The PDK used here is ASAP7 with modified .lib files: the timing, capacitance and power values were changed, while the .lef, .gds and wire RC files are unchanged. All results below are for the modified .lib, and differ from what the original PDK gives.

--- config.mk ---
export PLATFORM = asap7
export DESIGN_NAME = l1l2_weight_accum
export DESIGN_NICKNAME = d
export VERILOG_FILES = /design/src/rtl/l1l2_weight_accum_pkg.sv /design/src/rtl/l1l2_weight_accum.sv
export SDC_FILE = /design/constraint.sdc
export NUM_CORES = 2
export LEC_CHECK = 0
export ABC_AREA = 1
export BUFFER_PORTS_ARGS = -buffer_cell BUFx4_ASAP7_75t_R
export CAP_MARGIN = 40
export CORE_MARGIN = 1.5
export CORE_UTILIZATION = 45
export CORNER = WC
export CTS_CLUSTER_SIZE = 30
export DETAILED_ROUTE_END_ITERATION = 12
export PLACE_DENSITY = 0.77
export SYNTH_ARGS = -nofsm -noshare
export SYNTH_HDL_FRONTEND = slang
export SYNTH_SLANG_ARGS = --single-unit
export WC_NLDM_LIB_FILES = /design/modified/asap7sc7p5t_AO_RVT_SS_nldm_211120.lib /design/modified/asap7sc7p5t_INVBUF_RVT_SS_nldm_220122.lib /design/modified/asap7sc7p5t_OA_RVT_SS_nldm_211120.lib /design/modified/asap7sc7p5t_SIMPLE_RVT_SS_nldm_211120.lib /design/modified/asap7sc7p5t_SEQ_RVT_SS_nldm_220123.lib
--- constraint.sdc ---
# times in ps, capacitances in fF
create_clock -name clk -period 1120 [get_ports clk]
set_input_delay 0 -clock clk [delete_from_list [all_inputs] [get_ports clk]]
set_output_delay 0 -clock clk [all_outputs]
set_load 1 [all_outputs]
--- src/rtl/l1l2_weight_accum_pkg.sv ---
// l1l2_pkg: constants, FSM state type and helpers shared by the L1->L2
// weight ROM, the weight accumulator and the L2 neuron-update stage.
//   NIN/NOUT   : L1 inputs per L2 neuron / L2 neuron count
//   BW/AW/ACCW : weight, ROM address and accumulator widths
//   state_e    : sequencer states
//   sext64     : sign-extend the low 'width' bits of a value to 64 bits
package l1l2_pkg;

    localparam int NIN  = 784;
    localparam int NOUT = 500;
    localparam int BW   = 14;
    localparam int AW   = 19;
    localparam int ACCW = 24;

    typedef enum logic [1:0] {
        IDLE  = 2'd0,
        ACCUM = 2'd1,
        EMIT  = 2'd2
    } state_e;

    // Shift the field's sign bit up to bit 63, then arithmetic-shift it
    // back down so the upper bits replicate it.
    function automatic logic [63:0] sext64(input logic [63:0] val,
                                           input int unsigned width);
        logic [63:0] shifted;
        shifted = val << (32'd64 - width);
        return 64'($signed(shifted) >>> (32'd64 - width));
    endfunction

endpackage

--- src/rtl/l1l2_weight_accum.sv ---
// l1l2_weight_accum: sweeps the L1->L2 weight ROM linearly and forms one
// signed sum per L2 neuron. A weight is added wherever the captured L1 spike
// vector has a 1. Each sum is handed to the L2 stage over valid/ready.
// Ports:
//   clk, rst            clock, synchronous active-high reset
//   start, spikes_in    begin a sweep (IDLE only) / spike vector captured then
//   busy                high whenever not IDLE
//   rom_addr, rom_en    ROM address and read enable
//   rom_data            ROM weight, combinational from rom_addr
//   sum_out, neuron_idx signed sum and its neuron index
//   out_valid/out_ready output handshake
//   done                one-cycle pulse after the last neuron is accepted
module l1l2_weight_accum
    import l1l2_pkg::*;
#(
    parameter int bW   = BW,
    parameter int nIn  = NIN,
    parameter int nOut = NOUT,
    parameter int aW   = AW,
    parameter int accW = ACCW,
    parameter int nW   = $clog2(nOut)
) (
    input  logic             clk,
    input  logic             rst,
    input  logic             start,
    input  logic [nIn-1:0]   spikes_in,
    output logic             busy,
    output logic [aW-1:0]    rom_addr,
    output logic             rom_en,
    input  logic [bW-1:0]    rom_data,
    output logic [accW-1:0]  sum_out,
    output logic [nW-1:0]    neuron_idx,
    output logic             out_valid,
    input  logic             out_ready,
    output logic             done
);

    localparam int IW = (nIn > 1) ? $clog2(nIn) : 1;
    localparam logic [IW-1:0] I_ONE  = IW'(1);
    localparam logic [IW-1:0] I_LAST = IW'(nIn - 1);
    localparam logic [nW-1:0] J_ONE  = nW'(1);
    localparam logic [nW-1:0] J_LAST = nW'(nOut - 1);
    localparam logic [aW-1:0] A_ONE  = aW'(1);

    state_e                  state_q, state_d;
    logic [nIn-1:0]          spk_q, spk_d;
    logic [IW-1:0]           i_q, i_d;
    logic [nW-1:0]           j_q, j_d;
    logic [aW-1:0]           addr_q, addr_d;
    logic signed [accW-1:0]  acc_q, acc_d;
    logic signed [accW-1:0]  sum_q, sum_d;
    logic                    valid_q, valid_d;
    logic                    done_q, done_d;
    logic                    busy_q, rom_en_q;
    logic signed [accW-1:0]  term_s;
    logic signed [accW-1:0]  acc_sum_s;

    // Contribution of the current ROM word: the weight where the spike is set.
    always_comb begin
        if (spk_q[i_q]) begin
            term_s = accW'(sext64(64'(rom_data), bW));
        end else begin
            term_s = {accW{1'b0}};
        end
        acc_sum_s = acc_q + term_s;
    end

    // Next-state logic of the IDLE -> ACCUM -> EMIT sequencer.
    always_comb begin
        state_d = state_q;
        case (state_q)
            IDLE: begin
                if (start) begin
                    state_d = ACCUM;
                end else begin
                    state_d = IDLE;
                end
            end
            ACCUM: begin
                if (i_q == I_LAST) begin
                    state_d = EMIT;
                end else begin
                    state_d = ACCUM;
                end
            end
            EMIT: begin
                if (out_ready) begin
                    if (j_q == J_LAST) begin
                        state_d = IDLE;
                    end else begin
                        state_d = ACCUM;
                    end
                end else begin
                    state_d = EMIT;
                end
            end
            default: state_d = IDLE;
        endcase
    end

    // Datapath next values: counters, address, accumulator and output regs.
    always_comb begin
        spk_d   = spk_q;
        i_d     = i_q;
        j_d     = j_q;
        addr_d  = addr_q;
        acc_d   = acc_q;
        sum_d   = sum_q;
        valid_d = valid_q;
        done_d  = 1'b0;
        case (state_q)
            IDLE: begin
                if (start) begin
                    spk_d  = spikes_in;
                    i_d    = {IW{1'b0}};
                    j_d    = {nW{1'b0}};
                    addr_d = {aW{1'b0}};
                    acc_d  = {accW{1'b0}};
                end else begin
                    spk_d = spk_q;
                end
            end
            ACCUM: begin
                // The address simply counts, so it equals j*nIn + i without
                // any multiply; it ends each neuron one past its last word.
                addr_d = addr_q + A_ONE;
                if (i_q == I_LAST) begin
                    sum_d   = acc_sum_s;
                    valid_d = 1'b1;
                    acc_d   = {accW{1'b0}};
                    i_d     = {IW{1'b0}};
                end else begin
                    acc_d = acc_sum_s;
                    i_d   = i_q + I_ONE;
                end
            end
            EMIT: begin
                // valid is always high in EMIT, so ready alone completes it.
                if (out_ready) begin
                    valid_d = 1'b0;
                    if (j_q == J_LAST) begin
                        done_d = 1'b1;
                        addr_d = {aW{1'b0}};
                    end else begin
                        j_d = j_q + J_ONE;
                    end
                end else begin
                    valid_d = 1'b1;
                end
            end
            default: begin
                valid_d = 1'b0;
            end
        endcase
    end

    // State and datapath registers; rom_en/busy are registered decodes of
    // the next state so they line up with the state they describe.
    always_ff @(posedge clk) begin
        if (rst) begin
            state_q  <= IDLE;
            spk_q    <= {nIn{1'b0}};
            i_q      <= {IW{1'b0}};
            j_q      <= {nW{1'b0}};
            addr_q   <= {aW{1'b0}};
            acc_q    <= {accW{1'b0}};
            sum_q    <= {accW{1'b0}};
            valid_q  <= 1'b0;
            done_q   <= 1'b0;
            busy_q   <= 1'b0;
            rom_en_q <= 1'b0;
        end else begin
            state_q  <= state_d;
            spk_q    <= spk_d;
            i_q      <= i_d;
            j_q      <= j_d;
            addr_q   <= addr_d;
            acc_q    <= acc_d;
            sum_q    <= sum_d;
            valid_q  <= valid_d;
            done_q   <= done_d;
            busy_q   <= (state_d != IDLE);
            rom_en_q <= (state_d == ACCUM);
        end
    end

    assign busy       = busy_q;
    assign rom_addr   = addr_q;
    assign rom_en     = rom_en_q;
    assign sum_out    = sum_q;
    assign neuron_idx = j_q;
    assign out_valid  = valid_q;
    assign done       = done_q;

endmodule

--- asap7_excerpts/config.mk ---
# From asap7/config.mk (excerpt)
# A value set with ?= is a default, which the design's own settings replace.
export DONT_USE_CELLS          = *x1p*_ASAP7* *xp*_ASAP7*
export DONT_USE_CELLS          += SDF* ICG*
export IO_PLACER_H             ?= M4
export IO_PLACER_V             ?= M5
export MIN_ROUTING_LAYER       ?= M2
export MIN_CLK_ROUTING_LAYER   ?= M4
export MAX_ROUTING_LAYER       ?= M7
--- asap7_excerpts/tech.lef ---
# From asap7/lef/asap7_tech_1x_201209.lef (excerpt)
LAYER M2
  TYPE ROUTING ;
  DIRECTION HORIZONTAL ;
  WIDTH 0.018 ;
  PITCH 0.045 0.036 ;
END M2
LAYER M3
  TYPE ROUTING ;
  DIRECTION VERTICAL ;
  PITCH 0.036 ;
  WIDTH 0.018 ;
END M3
LAYER M4
  TYPE ROUTING ;
  DIRECTION HORIZONTAL ;
  PITCH 0.048 ;
  WIDTH 0.024 ;
END M4
LAYER M5
  TYPE ROUTING ;
  DIRECTION VERTICAL ;
  PITCH 0.048 ;
  WIDTH 0.024 ;
END M5
LAYER M6
  TYPE ROUTING ;
  DIRECTION HORIZONTAL ;
  PITCH 0.064 ;
  WIDTH 0.032 ;
END M6
LAYER M7
  TYPE ROUTING ;
  DIRECTION VERTICAL ;
  PITCH 0.064 ;
  WIDTH 0.032 ;
  TYPE ROUTING ;
  DIRECTION VERTICAL ;
END M7
# From asap7/lef/asap7sc7p5t_28_R_1x_220121a.lef (excerpt)
SITE asap7sc7p5t
  CLASS CORE ;
  SIZE 0.054 BY 0.270 ;
END asap7sc7p5t
--- asap7_excerpts/setRC.tcl ---
# From asap7/setRC.tcl (excerpt)
# Resistance in kohm and capacitance in fF, per um of wire. Final timing uses extracted values instead.
set_layer_rc -layer M2 -resistance 4.62311E-02 -capacitance 1.84542E-01
set_layer_rc -layer M3 -resistance 3.63251E-02 -capacitance 1.53955E-01
set_layer_rc -layer M4 -resistance 2.03083E-02 -capacitance 1.89434E-01
set_layer_rc -layer M5 -resistance 1.93005E-02 -capacitance 1.71593E-01
set_layer_rc -layer M6 -resistance 1.18619E-02 -capacitance 1.76146E-01
set_layer_rc -layer M7 -resistance 1.25311E-02 -capacitance 1.47030E-01
set_wire_rc -signal -resistance 3.23151E-02 -capacitance 1.73323E-01
set_wire_rc -clock -resistance 5.13971E-02 -capacitance 1.44549E-01
--- asap7_excerpts/modified/cells.lib ---
/* modified .lib: these are not the original PDK's values */
/* An excerpt, not the whole library; the values are the modified ones that the flow read. Cells:
   for some kinds of gate, the type with the most instances after synthesis. It also covers part of
   the worst setup path after synthesis. Some of that path's arcs have their delay table, with only
   the index points near the path's slews and loads. Where several tables fit an arc's edges, the
   slowest sets its delay; tables that set no delay on this path are left out. Further tables are
   examples, with their first few index points only. Units and nominal conditions, the same in each
   file, are given once. Everything else is left out. */
/* /design/modified/asap7sc7p5t_AO_RVT_SS_nldm_211120.lib (modified) */
library (asap7sc7p5t_AO_RVT_SS_nldm_211120) {
  delay_model : table_lookup;
  capacitive_load_unit (1,ff);
  leakage_power_unit : "1pW";
  time_unit : "1ps";
  voltage_unit : "1V";
  nom_voltage : 0.63;
  lu_table_template (delay_template_7x7_x1) {
    variable_1 : input_net_transition;
    variable_2 : total_output_net_capacitance;
  }
  cell (AO21x1_ASAP7_75t_R) {
    area : 0.08748;
    leakage_power () {
      value : 2616.73;
    }
    pin (Y) {
      direction : output;
      function : "(A1 * A2) + (B)";
    }
    pin (A1) {
      direction : input;
      capacitance : 0.617407;
    }
    pin (A2) {
      direction : input;
      capacitance : 0.633902;
    }
    pin (B) {
      direction : input;
      capacitance : 0.634969;
    }
  }
  cell (AOI21x1_ASAP7_75t_R) {
    area : 0.11664;
    pin (Y) {
      direction : output;
      function : "(!A1 * !B) + (!A2 * !B)";
      timing () {
        related_pin : "A1";
        timing_sense : negative_unate;
        timing_type : combinational;
        cell_fall (delay_template_7x7_x1) {
          index_1 ("20, 40");
          index_2 ("0.72, 1.44");
          values ( \
            "19.333, 23.3391", \
            "25.4203, 30.6764" \
          );
        }
      }
    }
    pin (A1) {
      direction : input;
      capacitance : 1.23534;
    }
    pin (A2) {
      direction : input;
      capacitance : 1.06242;
    }
    pin (B) {
      direction : input;
      capacitance : 1.27962;
    }
  }
}
/* /design/modified/asap7sc7p5t_INVBUF_RVT_SS_nldm_220122.lib (modified) */
library (asap7sc7p5t_INVBUF_RVT_SS_nldm_211120) {
  lu_table_template (delay_template_7x7_x1) {
    variable_1 : input_net_transition;
    variable_2 : total_output_net_capacitance;
  }
  power_lut_template (power_template_7x7_x1) {
    variable_1 : input_transition_time;
    variable_2 : total_output_net_capacitance;
  }
  cell (BUFx2_ASAP7_75t_R) {
    area : 0.0729;
    leakage_power () {
      value : 2640.26;
    }
    pin (Y) {
      direction : output;
      function : "A";
      internal_power () {
        related_pin : "A";
        rise_power (power_template_7x7_x1) {
          index_1 ("5, 10");
          index_2 ("1.44, 2.88");
          values ( \
            "0.106809, 0.111673", \
            "0.105332, 0.110034" \
          );
        }
      }
    }
    pin (A) {
      direction : input;
      capacitance : 0.663515;
    }
  }
  cell (BUFx3_ASAP7_75t_R) {
    area : 0.08748;
    pin (Y) {
      direction : output;
      function : "A";
      timing () {
        related_pin : "A";
        timing_sense : positive_unate;
        timing_type : combinational;
        cell_fall (delay_template_7x7_x1) {
          index_1 ("20, 40");
          index_2 ("5.76, 11.52");
          values ( \
            "37.5652, 47.1659", \
            "44.2356, 53.8323" \
          );
        }
      }
    }
    pin (A) {
      direction : input;
      capacitance : 0.769896;
    }
  }
  cell (INVx1_ASAP7_75t_R) {
    area : 0.04374;
    leakage_power () {
      value : 1909.33;
    }
    pin (Y) {
      direction : output;
      function : "!A";
    }
    pin (A) {
      direction : input;
      capacitance : 0.74082;
    }
  }
  cell (INVx3_ASAP7_75t_R) {
    area : 0.0729;
    pin (Y) {
      direction : output;
      function : "!A";
      timing () {
        related_pin : "A";
        timing_sense : negative_unate;
        timing_type : combinational;
        cell_fall (delay_template_7x7_x1) {
          index_1 ("80, 160, 320");
          index_2 ("2.88, 5.76");
          values ( \
            "30.2349, 41.4158", \
            "40.9752, 56.6358", \
            "55.3457, 77.0242" \
          );
        }
      }
    }
    pin (A) {
      direction : input;
      capacitance : 2.10198;
    }
  }
}
/* /design/modified/asap7sc7p5t_OA_RVT_SS_nldm_211120.lib (modified) */
library (asap7sc7p5t_OA_RVT_SS_nldm_211120) {
  lu_table_template (delay_template_7x7_x1) {
    variable_1 : input_net_transition;
    variable_2 : total_output_net_capacitance;
  }
  power_lut_template (power_template_7x7_x1) {
    variable_1 : input_transition_time;
    variable_2 : total_output_net_capacitance;
  }
  cell (OA21x2_ASAP7_75t_R) {
    area : 0.10206;
    leakage_power () {
      value : 4741.79;
    }
    pin (Y) {
      direction : output;
      function : "(A1 * B) + (A2 * B)";
      internal_power () {
        related_pin : "B";
        when : "(!A1 * A2)";
        rise_power (power_template_7x7_x1) {
          index_1 ("5, 10");
          index_2 ("1.44, 2.88, 5.76");
          values ( \
            "0.174821, 0.1825, 0.189655", \
            "0.172375, 0.179784, 0.187062" \
          );
        }
      }
    }
    pin (A1) {
      direction : input;
      capacitance : 0.518135;
    }
    pin (A2) {
      direction : input;
      capacitance : 0.548353;
    }
    pin (B) {
      direction : input;
      capacitance : 0.536924;
    }
  }
  cell (OAI21x1_ASAP7_75t_R) {
    area : 0.11664;
    pin (Y) {
      direction : output;
      function : "(!A1 * !A2) + (!B)";
      timing () {
        related_pin : "A2";
        timing_sense : negative_unate;
        timing_type : combinational;
        cell_rise (delay_template_7x7_x1) {
          index_1 ("20, 40, 80");
          index_2 ("0.72, 1.44, 2.88, 5.76");
          values ( \
            "17.5891, 21.909, 30.4289, 47.5104", \
            "21.4049, 26.2903, 35.2213, 52.2136", \
            "26.5271, 32.6889, 43.2772, 61.6915" \
          );
        }
      }
    }
    pin (A1) {
      direction : input;
      capacitance : 1.03852;
    }
    pin (A2) {
      direction : input;
      capacitance : 0.883111;
    }
    pin (B) {
      direction : input;
      capacitance : 1.17924;
    }
  }
}
/* /design/modified/asap7sc7p5t_SIMPLE_RVT_SS_nldm_211120.lib (modified) */
library (asap7sc7p5t_SIMPLE_RVT_SS_nldm_211120) {
  lu_table_template (delay_template_7x7_x1) {
    variable_1 : input_net_transition;
    variable_2 : total_output_net_capacitance;
  }
  cell (AND2x2_ASAP7_75t_R) {
    area : 0.08748;
    leakage_power () {
      value : 4042.64;
    }
    pin (Y) {
      direction : output;
      function : "(A * B)";
      timing () {
        related_pin : "A";
        timing_sense : positive_unate;
        timing_type : combinational;
        cell_rise (delay_template_7x7_x1) {
          index_1 ("5, 10");
          index_2 ("1.44, 2.88, 5.76");
          values ( \
            "31.4481, 37.7538, 48.86", \
            "33.0328, 39.3354, 50.4494" \
          );
        }
      }
    }
    pin (A) {
      direction : input;
      capacitance : 0.55937;
    }
    pin (B) {
      direction : input;
      capacitance : 0.612985;
    }
  }
  cell (FAx1_ASAP7_75t_R) {
    area : 0.20412;
    leakage_power () {
      value : 5690.66;
    }
    pin (CON) {
      direction : output;
      function : "(!A * !B) + (!A * !CI) + (!B * !CI)";
      timing () {
        related_pin : "B";
        timing_sense : negative_unate;
        timing_type : combinational;
        when : "(!A * CI)";
        cell_rise (delay_template_7x7_x1) {
          index_1 ("40, 80");
          index_2 ("1.44, 2.88, 5.76");
          values ( \
            "68.1184, 93.143, 142.506", \
            "84.9919, 109.961, 159.07" \
          );
        }
      }
    }
    pin (SN) {
      direction : output;
      function : "(A * B * !CI) + (A * !B * CI) + (!A * B * CI) + (!A * !B * !CI)";
    }
    pin (A) {
      direction : input;
      capacitance : 2.00089;
    }
    pin (B) {
      direction : input;
      capacitance : 2.18933;
    }
    pin (CI) {
      direction : input;
      capacitance : 1.66136;
    }
  }
  cell (NAND2x1_ASAP7_75t_R) {
    area : 0.08748;
    leakage_power () {
      value : 2111.19;
    }
    pin (Y) {
      direction : output;
      function : "(!A) + (!B)";
    }
    pin (A) {
      direction : input;
      capacitance : 1.32261;
    }
    pin (B) {
      direction : input;
      capacitance : 1.32195;
    }
  }
  cell (NAND2x2_ASAP7_75t_R) {
    area : 0.1458;
    pin (Y) {
      direction : output;
      function : "(!A) + (!B)";
      timing () {
        related_pin : "B";
        timing_sense : negative_unate;
        timing_type : combinational;
        cell_rise (delay_template_7x7_x1) {
          index_1 ("40, 80");
          index_2 ("2.88, 5.76");
          values ( \
            "32.831, 43.8281", \
            "43.8469, 58.6594" \
          );
        }
      }
    }
    pin (A) {
      direction : input;
      capacitance : 2.56144;
    }
    pin (B) {
      direction : input;
      capacitance : 2.73266;
    }
  }
  cell (NOR2x1_ASAP7_75t_R) {
    area : 0.08748;
    leakage_power () {
      value : 2407.5;
    }
    pin (Y) {
      direction : output;
      function : "(!A * !B)";
      timing () {
        related_pin : "A";
        timing_sense : negative_unate;
        timing_type : combinational;
        cell_fall (delay_template_7x7_x1) {
          index_1 ("20, 40, 80");
          index_2 ("0.72, 1.44, 2.88");
          values ( \
            "18.2761, 22.1739, 29.6662", \
            "24.8416, 29.7621, 37.7582", \
            "34.2114, 40.8247, 51.6561" \
          );
        }
      }
    }
    pin (A) {
      direction : input;
      capacitance : 0.902597;
    }
    pin (B) {
      direction : input;
      capacitance : 0.917428;
    }
  }
  cell (OR2x2_ASAP7_75t_R) {
    area : 0.08748;
    leakage_power () {
      value : 4180.94;
    }
    pin (Y) {
      direction : output;
      function : "(A) + (B)";
      timing () {
        related_pin : "A";
        timing_sense : positive_unate;
        timing_type : combinational;
        cell_rise (delay_template_7x7_x1) {
          index_1 ("5, 10, 20");
          index_2 ("1.44, 2.88");
          values ( \
            "37.3716, 44.9734", \
            "40.0694, 47.6639", \
            "45.1811, 52.756" \
          );
        }
      }
    }
    pin (A) {
      direction : input;
      capacitance : 0.572371;
    }
    pin (B) {
      direction : input;
      capacitance : 0.589053;
    }
  }
  cell (XOR2x2_ASAP7_75t_R) {
    area : 0.16038;
    leakage_power () {
      value : 4377.73;
    }
    pin (Y) {
      direction : output;
      function : "(A * !B) + (!A * B)";
      timing () {
        related_pin : "A";
        timing_sense : negative_unate;
        timing_type : combinational;
        when : "B";
        cell_rise (delay_template_7x7_x1) {
          index_1 ("10, 20, 40, 80");
          index_2 ("1.44, 2.88");
          values ( \
            "66.403, 74.4221", \
            "70.8915, 78.9836", \
            "79.1767, 87.2587", \
            "91.2478, 99.324" \
          );
        }
      }
    }
    pin (A) {
      direction : input;
      capacitance : 1.0506;
    }
    pin (B) {
      direction : input;
      capacitance : 1.11743;
    }
  }
}
/* /design/modified/asap7sc7p5t_SEQ_RVT_SS_nldm_220123.lib (modified) */
library (asap7sc7p5t_SEQ_RVT_SS_nldm_220123) {
  lu_table_template (delay_template_7x7) {
    variable_1 : input_net_transition;
    variable_2 : total_output_net_capacitance;
  }
  power_lut_template (passive_power_template_7x1) {
    variable_1 : input_transition_time;
  }
  cell (DFFHQNx1_ASAP7_75t_R) {
    area : 0.2916;
    leakage_power () {
      value : 5005.7;
    }
    pin (QN) {
      direction : output;
      function : "IQN";
      timing () {
        related_pin : "CLK";
        timing_sense : non_unate;
        timing_type : rising_edge;
        cell_rise (delay_template_7x7) {
          index_1 ("5, 10, 20");
          index_2 ("5.76, 11.52, 23.04");
          values ( \
            "111.26, 149.639, 224.319", \
            "113.082, 151.464, 226.144", \
            "116.797, 155.171, 229.855" \
          );
        }
      }
    }
    pin (CLK) {
      direction : input;
      capacitance : 0.652091;
      internal_power () {
        when : "(!D * !QN)";
        fall_power (passive_power_template_7x1) {
          index_1 ("5, 10");
          values ( \
            "0.482893, 0.480643" \
          );
        }
      }
    }
    pin (D) {
      direction : input;
      capacitance : 0.7661;
    }
    ff (IQN,IQNN) {
      clocked_on : "CLK";
      next_state : "!D";
    }
  }
}
# results with the modified .lib
* The excerpt's cells in the synthesized netlist *
instances and area
  library cell                   count  area (um^2)
  OA21x2                         910    92.875
  DFFHQNx1                       875    255.150
  BUFx2                          789    57.518
  NAND2x1                        542    47.414
  NOR2x1                         535    46.802
  INVx1                          527    23.051
  OAI21x1                        475    55.404
  AO21x1                         151    13.209
  AOI21x1                        118    13.764
  AND2x2                         88     7.698
  BUFx3                          61     5.336
  XOR2x2                         15     2.406
  OR2x2                          9      0.787
  FAx1                           1      0.204
  NAND2x2                        1      0.146
  INVx3                          1      0.073
  types not in the excerpt (22)  637    76.997
  total                          5735   698.834

* Slew, load and delay along the worst setup path after synthesis *
Ideal clock, no wire load.

launch
  path kind = flip-flop to flip-flop
  clock arrival at the launching flip-flop = 0.0 ps

arc by arc
  library cell  timing arc  transitions   input transition (ps)  fanout  load (fF)  arc delay (ps)  output arrival (ps)
  DFFHQNx1      CLK to QN   rise to rise  0.0                    6       6.93       117.2           117.2
  INVx3         A to Y      rise to fall  114.0                  5       5.49       46.7            163.9
  NAND2x2       B to Y      fall to rise  50.8                   7       5.72       47.7            211.5
  BUFx6f        A to Y      rise to rise  59.6                   10      7.97       41.9            253.5
  BUFx3         A to Y      rise to rise  25.3                   10      7.48       41.4            294.9
  NOR2x1        B to Y      rise to fall  39.8                   1       1.15       24.8            319.7
  NOR3x1        B to Y      fall to rise  29.4                   1       0.88       24.8            344.5
  NOR2x1        A to Y      rise to fall  28.2                   1       1.03       22.8            367.3
  OAI21x1       A1 to Y     fall to rise  22.7                   1       0.92       20.1            387.4
  NOR2x1        B to Y      rise to fall  26.1                   1       0.88       18.9            406.3
  OAI21x1       A2 to Y     fall to rise  20.0                   1       1.22       20.6            426.9
  AOI21x1       A1 to Y     rise to fall  31.4                   1       0.90       24.0            450.9
  NOR2x1        A to Y      fall to rise  30.6                   2       2.73       35.9            486.8
  NOR2x2        A to Y      rise to fall  49.2                   4       3.41       33.8            520.6
  BUFx3         A to Y      fall to fall  34.3                   10      8.81       47.4            568.0
  OAI21x1       A2 to Y     fall to rise  34.9                   2       1.89       27.9            595.9
  NOR2x1        B to Y      rise to fall  40.6                   3       4.13       42.3            638.1
  FAx1          B to CON    fall to rise  59.3                   3       3.22       107.1           745.3
  NOR3x1        C to Y      rise to fall  166.8                  2       1.80       71.3            816.5
  NOR2x1        B to Y      fall to rise  69.6                   3       3.02       48.0            864.6
  OAI21x1       A1 to Y     rise to fall  64.3                   2       1.79       26.0            890.6
  XOR2x2        A to Y      fall to rise  30.7                   2       1.78       77.2            967.8
  OA211x2       A1 to Y     rise to rise  30.7                   1       0.66       39.1            1006.9
  BUFx2         A to Y      rise to rise  16.1                   1       0.77       25.0            1031.9

at the end point
  arrival = 1031.9 ps
  data required time = 1091.9 ps
  setup slack = 60.0 ps

# results with the modified .lib
==> results.md <==
* Violated checks: hold timing, slew limit, setup timing
* Total power density per cell area at 2132 nW/um^2
* Critical Path Start Type: flip-flop
* Router iterations before antenna repair at 5
* M4 routed WL at 4343 um
* Mapped Nets at 6538
* Worst slack, placed at 0.1994 ps
* M3 wire len at 13660 um
* Global-route wire length before repair at 31010 um
* Post-DRT Antenna Nets at 0
* Non-filler cells in the finished layout at 9220
* Most common cell in the netlist: OA21x2
* Drt total wl at 27700 um
* Yosys top cell by area: DFFHQNx1
* Cell occurring most often along the worst timing path: NOR2x1
* Largest net degree at the start of global routing at 172
* Largest stage delay on the critical path at 136 ps
* Final number of setup-violating endpoints at 30
* GRT overflow at 0
* Final Skew at 28.96 ps
* Number of slew-limit violations in the final report at 53
* Leakage power figure at 22210 nW
* Cells after synthesis at 5735
* Chain of cells forming the critical path: BUFx24 > AO21x1 > AO21x1 > NOR2x1 > NOR2x1 > OA21x2 > NOR3x1 > OAI21x1 > NOR2x2 > NOR2x2 > OAI21x1 > BUFx6f > BUFx6f > XOR2x2 > BUFx6f > NAND2x2 > NOR2x1 > AOI21x1 > AND2x2 > AND3x2 > NOR2x1 > AOI21x1
* Count of synthesis-stage warnings from yosys at 1
* Worst-Margin Slew at 384.3 ps
* Tightest Hold Check Type: in -> reg
* Post-synthesis instance area at 698.8 um^2
* Worst IR Drop VDD at 0.001318 V
* Length of routed wiring on M2 at 7674 um
* Fmax at 865.6 MHz
* Tmin final at 1155 ps
* Height of the chip at 42.41 um
* DRC at 0
* Final std cell area, no fill at 990.9 um^2
* Top cells by instance count after synthesis: OA21x2 (910), DFFHQNx1 (875), BUFx2 (789), NAND2x1 (542), NOR2x1 (535)
* Vias per cell at 7.591
* Sequential share of the synthesized area at 0.3651
* Fillers at 5540
* Area delta synth->final at 41.79%
* Peak fanout along the critical path at 110
* Wire length per cell after detailed routing at 3.004 um
* IO Port Bufs at 857
* Count of endpoints failing hold in the final timing report at 630
* Root Driver: BUFx8
* Register cell area after layout at 255.3 um^2
* Post-synth cell types at 38
* Clock insertion delay at the later pin of the skew report at 169 ps
* H-Tree Depth at 2
* Area of the core at 1541 um^2
* # diodes at 0
* Count of vias placed by the detailed router at 69990
* RSZ-0062 raised after global routing: yes
* Endpoint class of the critical path: flip-flop
* Worst hold slack at -45.96 ps
* Data required time of the worst path at 1242 ps
* Library cell contributing the largest single delay on the critical path: DFFHQNx3
* Data arrival time of the critical path at 1277 ps
* Kind of critical path: reg -> reg
* Initial Util at 0.4534
* Top area cells in the synthesized netlist: DFFHQNx1 (37%), OA21x2 (13%), BUFx2 (8.2%), OAI21x1 (7.9%), OA211x2 (7.5%)
* Setup total negative slack at -504.8 ps
* Row count at 145
* Maximum root-to-sink buffer count at 3
* Core utilization of the finished layout at 0.6429
* Placer's final routability congestion estimate at 0.5928
* Final setup slack of the worst path at -35.25 ps
* Run status: finished, violations left
* Top FF cell, synth: DFFHQNx1
* DP Cell Count at 6247
* Instance area after placement at 750.0 um^2
* Count of clock tree sinks at 875
* Rel. slew slack at -0.2008
* Post-DP HPWL at 14530 um
* Share of layout cells above drive strength 1 at 0.6275
* Share of the cycle needed by the critical path after routing at 1.031
* Area of the die at 1798 um^2
* Via count of the first global-routing pass at 52690
* Final #Nets at 9624
* Post-Synthesis Mean Instance Area at 0.1219 um^2
* Clock tree from TritonCTS: done
* Portion of synthesized cell area occupied by the leading cell type at 0.3651
* Total power consumption of the routed design at 2.112 mW
* Die Wd at 42.41 um
* All-layer global routing usage at 0.1367
* Clock buffers created by TritonCTS at 48
* Multi-input combinational cell area at 357.9 um^2
* I/O Pins at 858
* Maximum Capacitance Violations at 0
* Clk slew on worst S/H paths at 38 ps
* Async SR Flop Fraction at 0
* Post-synthesis sequential element count at 875
* Iteration-0 DRC count of the detailed router at 1466
placed cells by master, fill, tap and decap left out, types with 53 or more instances in the layout:
cell type  instances
AO21x1           150
BUFx16f           53
INVx1            512
OA211x2          448
BUFx2           2920
DFFHQNx1         870
OA21x2           910
BUFx4            857
NOR2x1           492
OAI21x1          475
AOI21x1          118
NAND2x1          533
NOR3x1            66
AND2x2            87
registers in the layout, indices dropped and copies added (netlist names):
signal,count
spk_q,784
sum_out,24
i_q,10
neuron_idx,9
done,1
out_valid,1
acc_q,24
busy,1
rom_addr,19
state_q,2
final timing paths:
kind                                start                        to  slack, ps  cells past startpoint
setup / recovery      i_q[2]$_SDFFE_PP0P_  sum_out[20]$_SDFFE_PP0P_        -35                     22
hold / removal              spikes_in[92]    spk_q[92]$_SDFFE_PP0P_        -46                      5
setup reg to reg      i_q[2]$_SDFFE_PP0P_  sum_out[20]$_SDFFE_PP0P_        -35                     22
hold reg to reg   sum_out[1]$_SDFFE_PP0P_   sum_out[1]$_SDFFE_PP0P_         95                      1
where the power goes:
part	switching, mW	internal (mW)
logic	0.295	0.327
clock network	0.369	0.198
registers	0.0451	0.856
repair_timing:
item                                    4_1_cts  5_1_grt
resized for setup                            13      121
pin swaps                                    13      102
endpoints found under the hold margin       827      823
setup buffers                                 4       58
hold buffers                               1269     1537
endpoints found under the setup margin       22       39
cloned                                        0       16
critical path, delay by kind of cell (launching register included):
kind	cells	cell delay, ps
and+or+nand+nor	10	321
AOI/OAI and AO/OA	7	287
buffers and inverters	4	179
DFF	1	136
xor gates and xnor gates	1	68
area by class of cell:
| cell class | count | area share |
|---|---|---|
| Tap cell | 363 | 0.01068 |
| Clock inverter | 25 | 0.004400 |
| Timing Repair Buffer | 3906 | 0.3258 |
| Inverter | 533 | 0.02428 |
| Sequential cell | 875 | 0.2576 |
| Clock buffer | 61 | 0.01607 |
| Multi-Input combinational cell | 3457 | 0.3612 |
cell families (layout without fill, tap and decap cells):
logic type / after synthesis / after routing / synth area share
compound gates: 2129 / 2129 / 0.3311
buf+inv: 1403 / 4525 / 0.1273
simple gates: 1307 / 1307 / 0.1715
flops: 875 / 875 / 0.3651
xor+xnor: 20 / 20 / 0.004611
fa+ha+maj: 1 / 1 / 0.0002921
per-layer routing:
| metal | vias to the layer above | share of wire | global-route usage |
|---|---|---|---|
| M1 | 24750 | - | - |
| M2 | 36160 | 0.28 | 0.3069 |
| M3 | 7583 | 0.49 | 0.2751 |
| M4 | 1487 | 0.16 | 0.04977 |
| M5 | 14 | 0.072 | 0.03489 |
| M6 | 4 | 0.00051 | 0.0002393 |
| M7 | - | 0.00047 | 0 |
(Power assumes the default switching activity.)
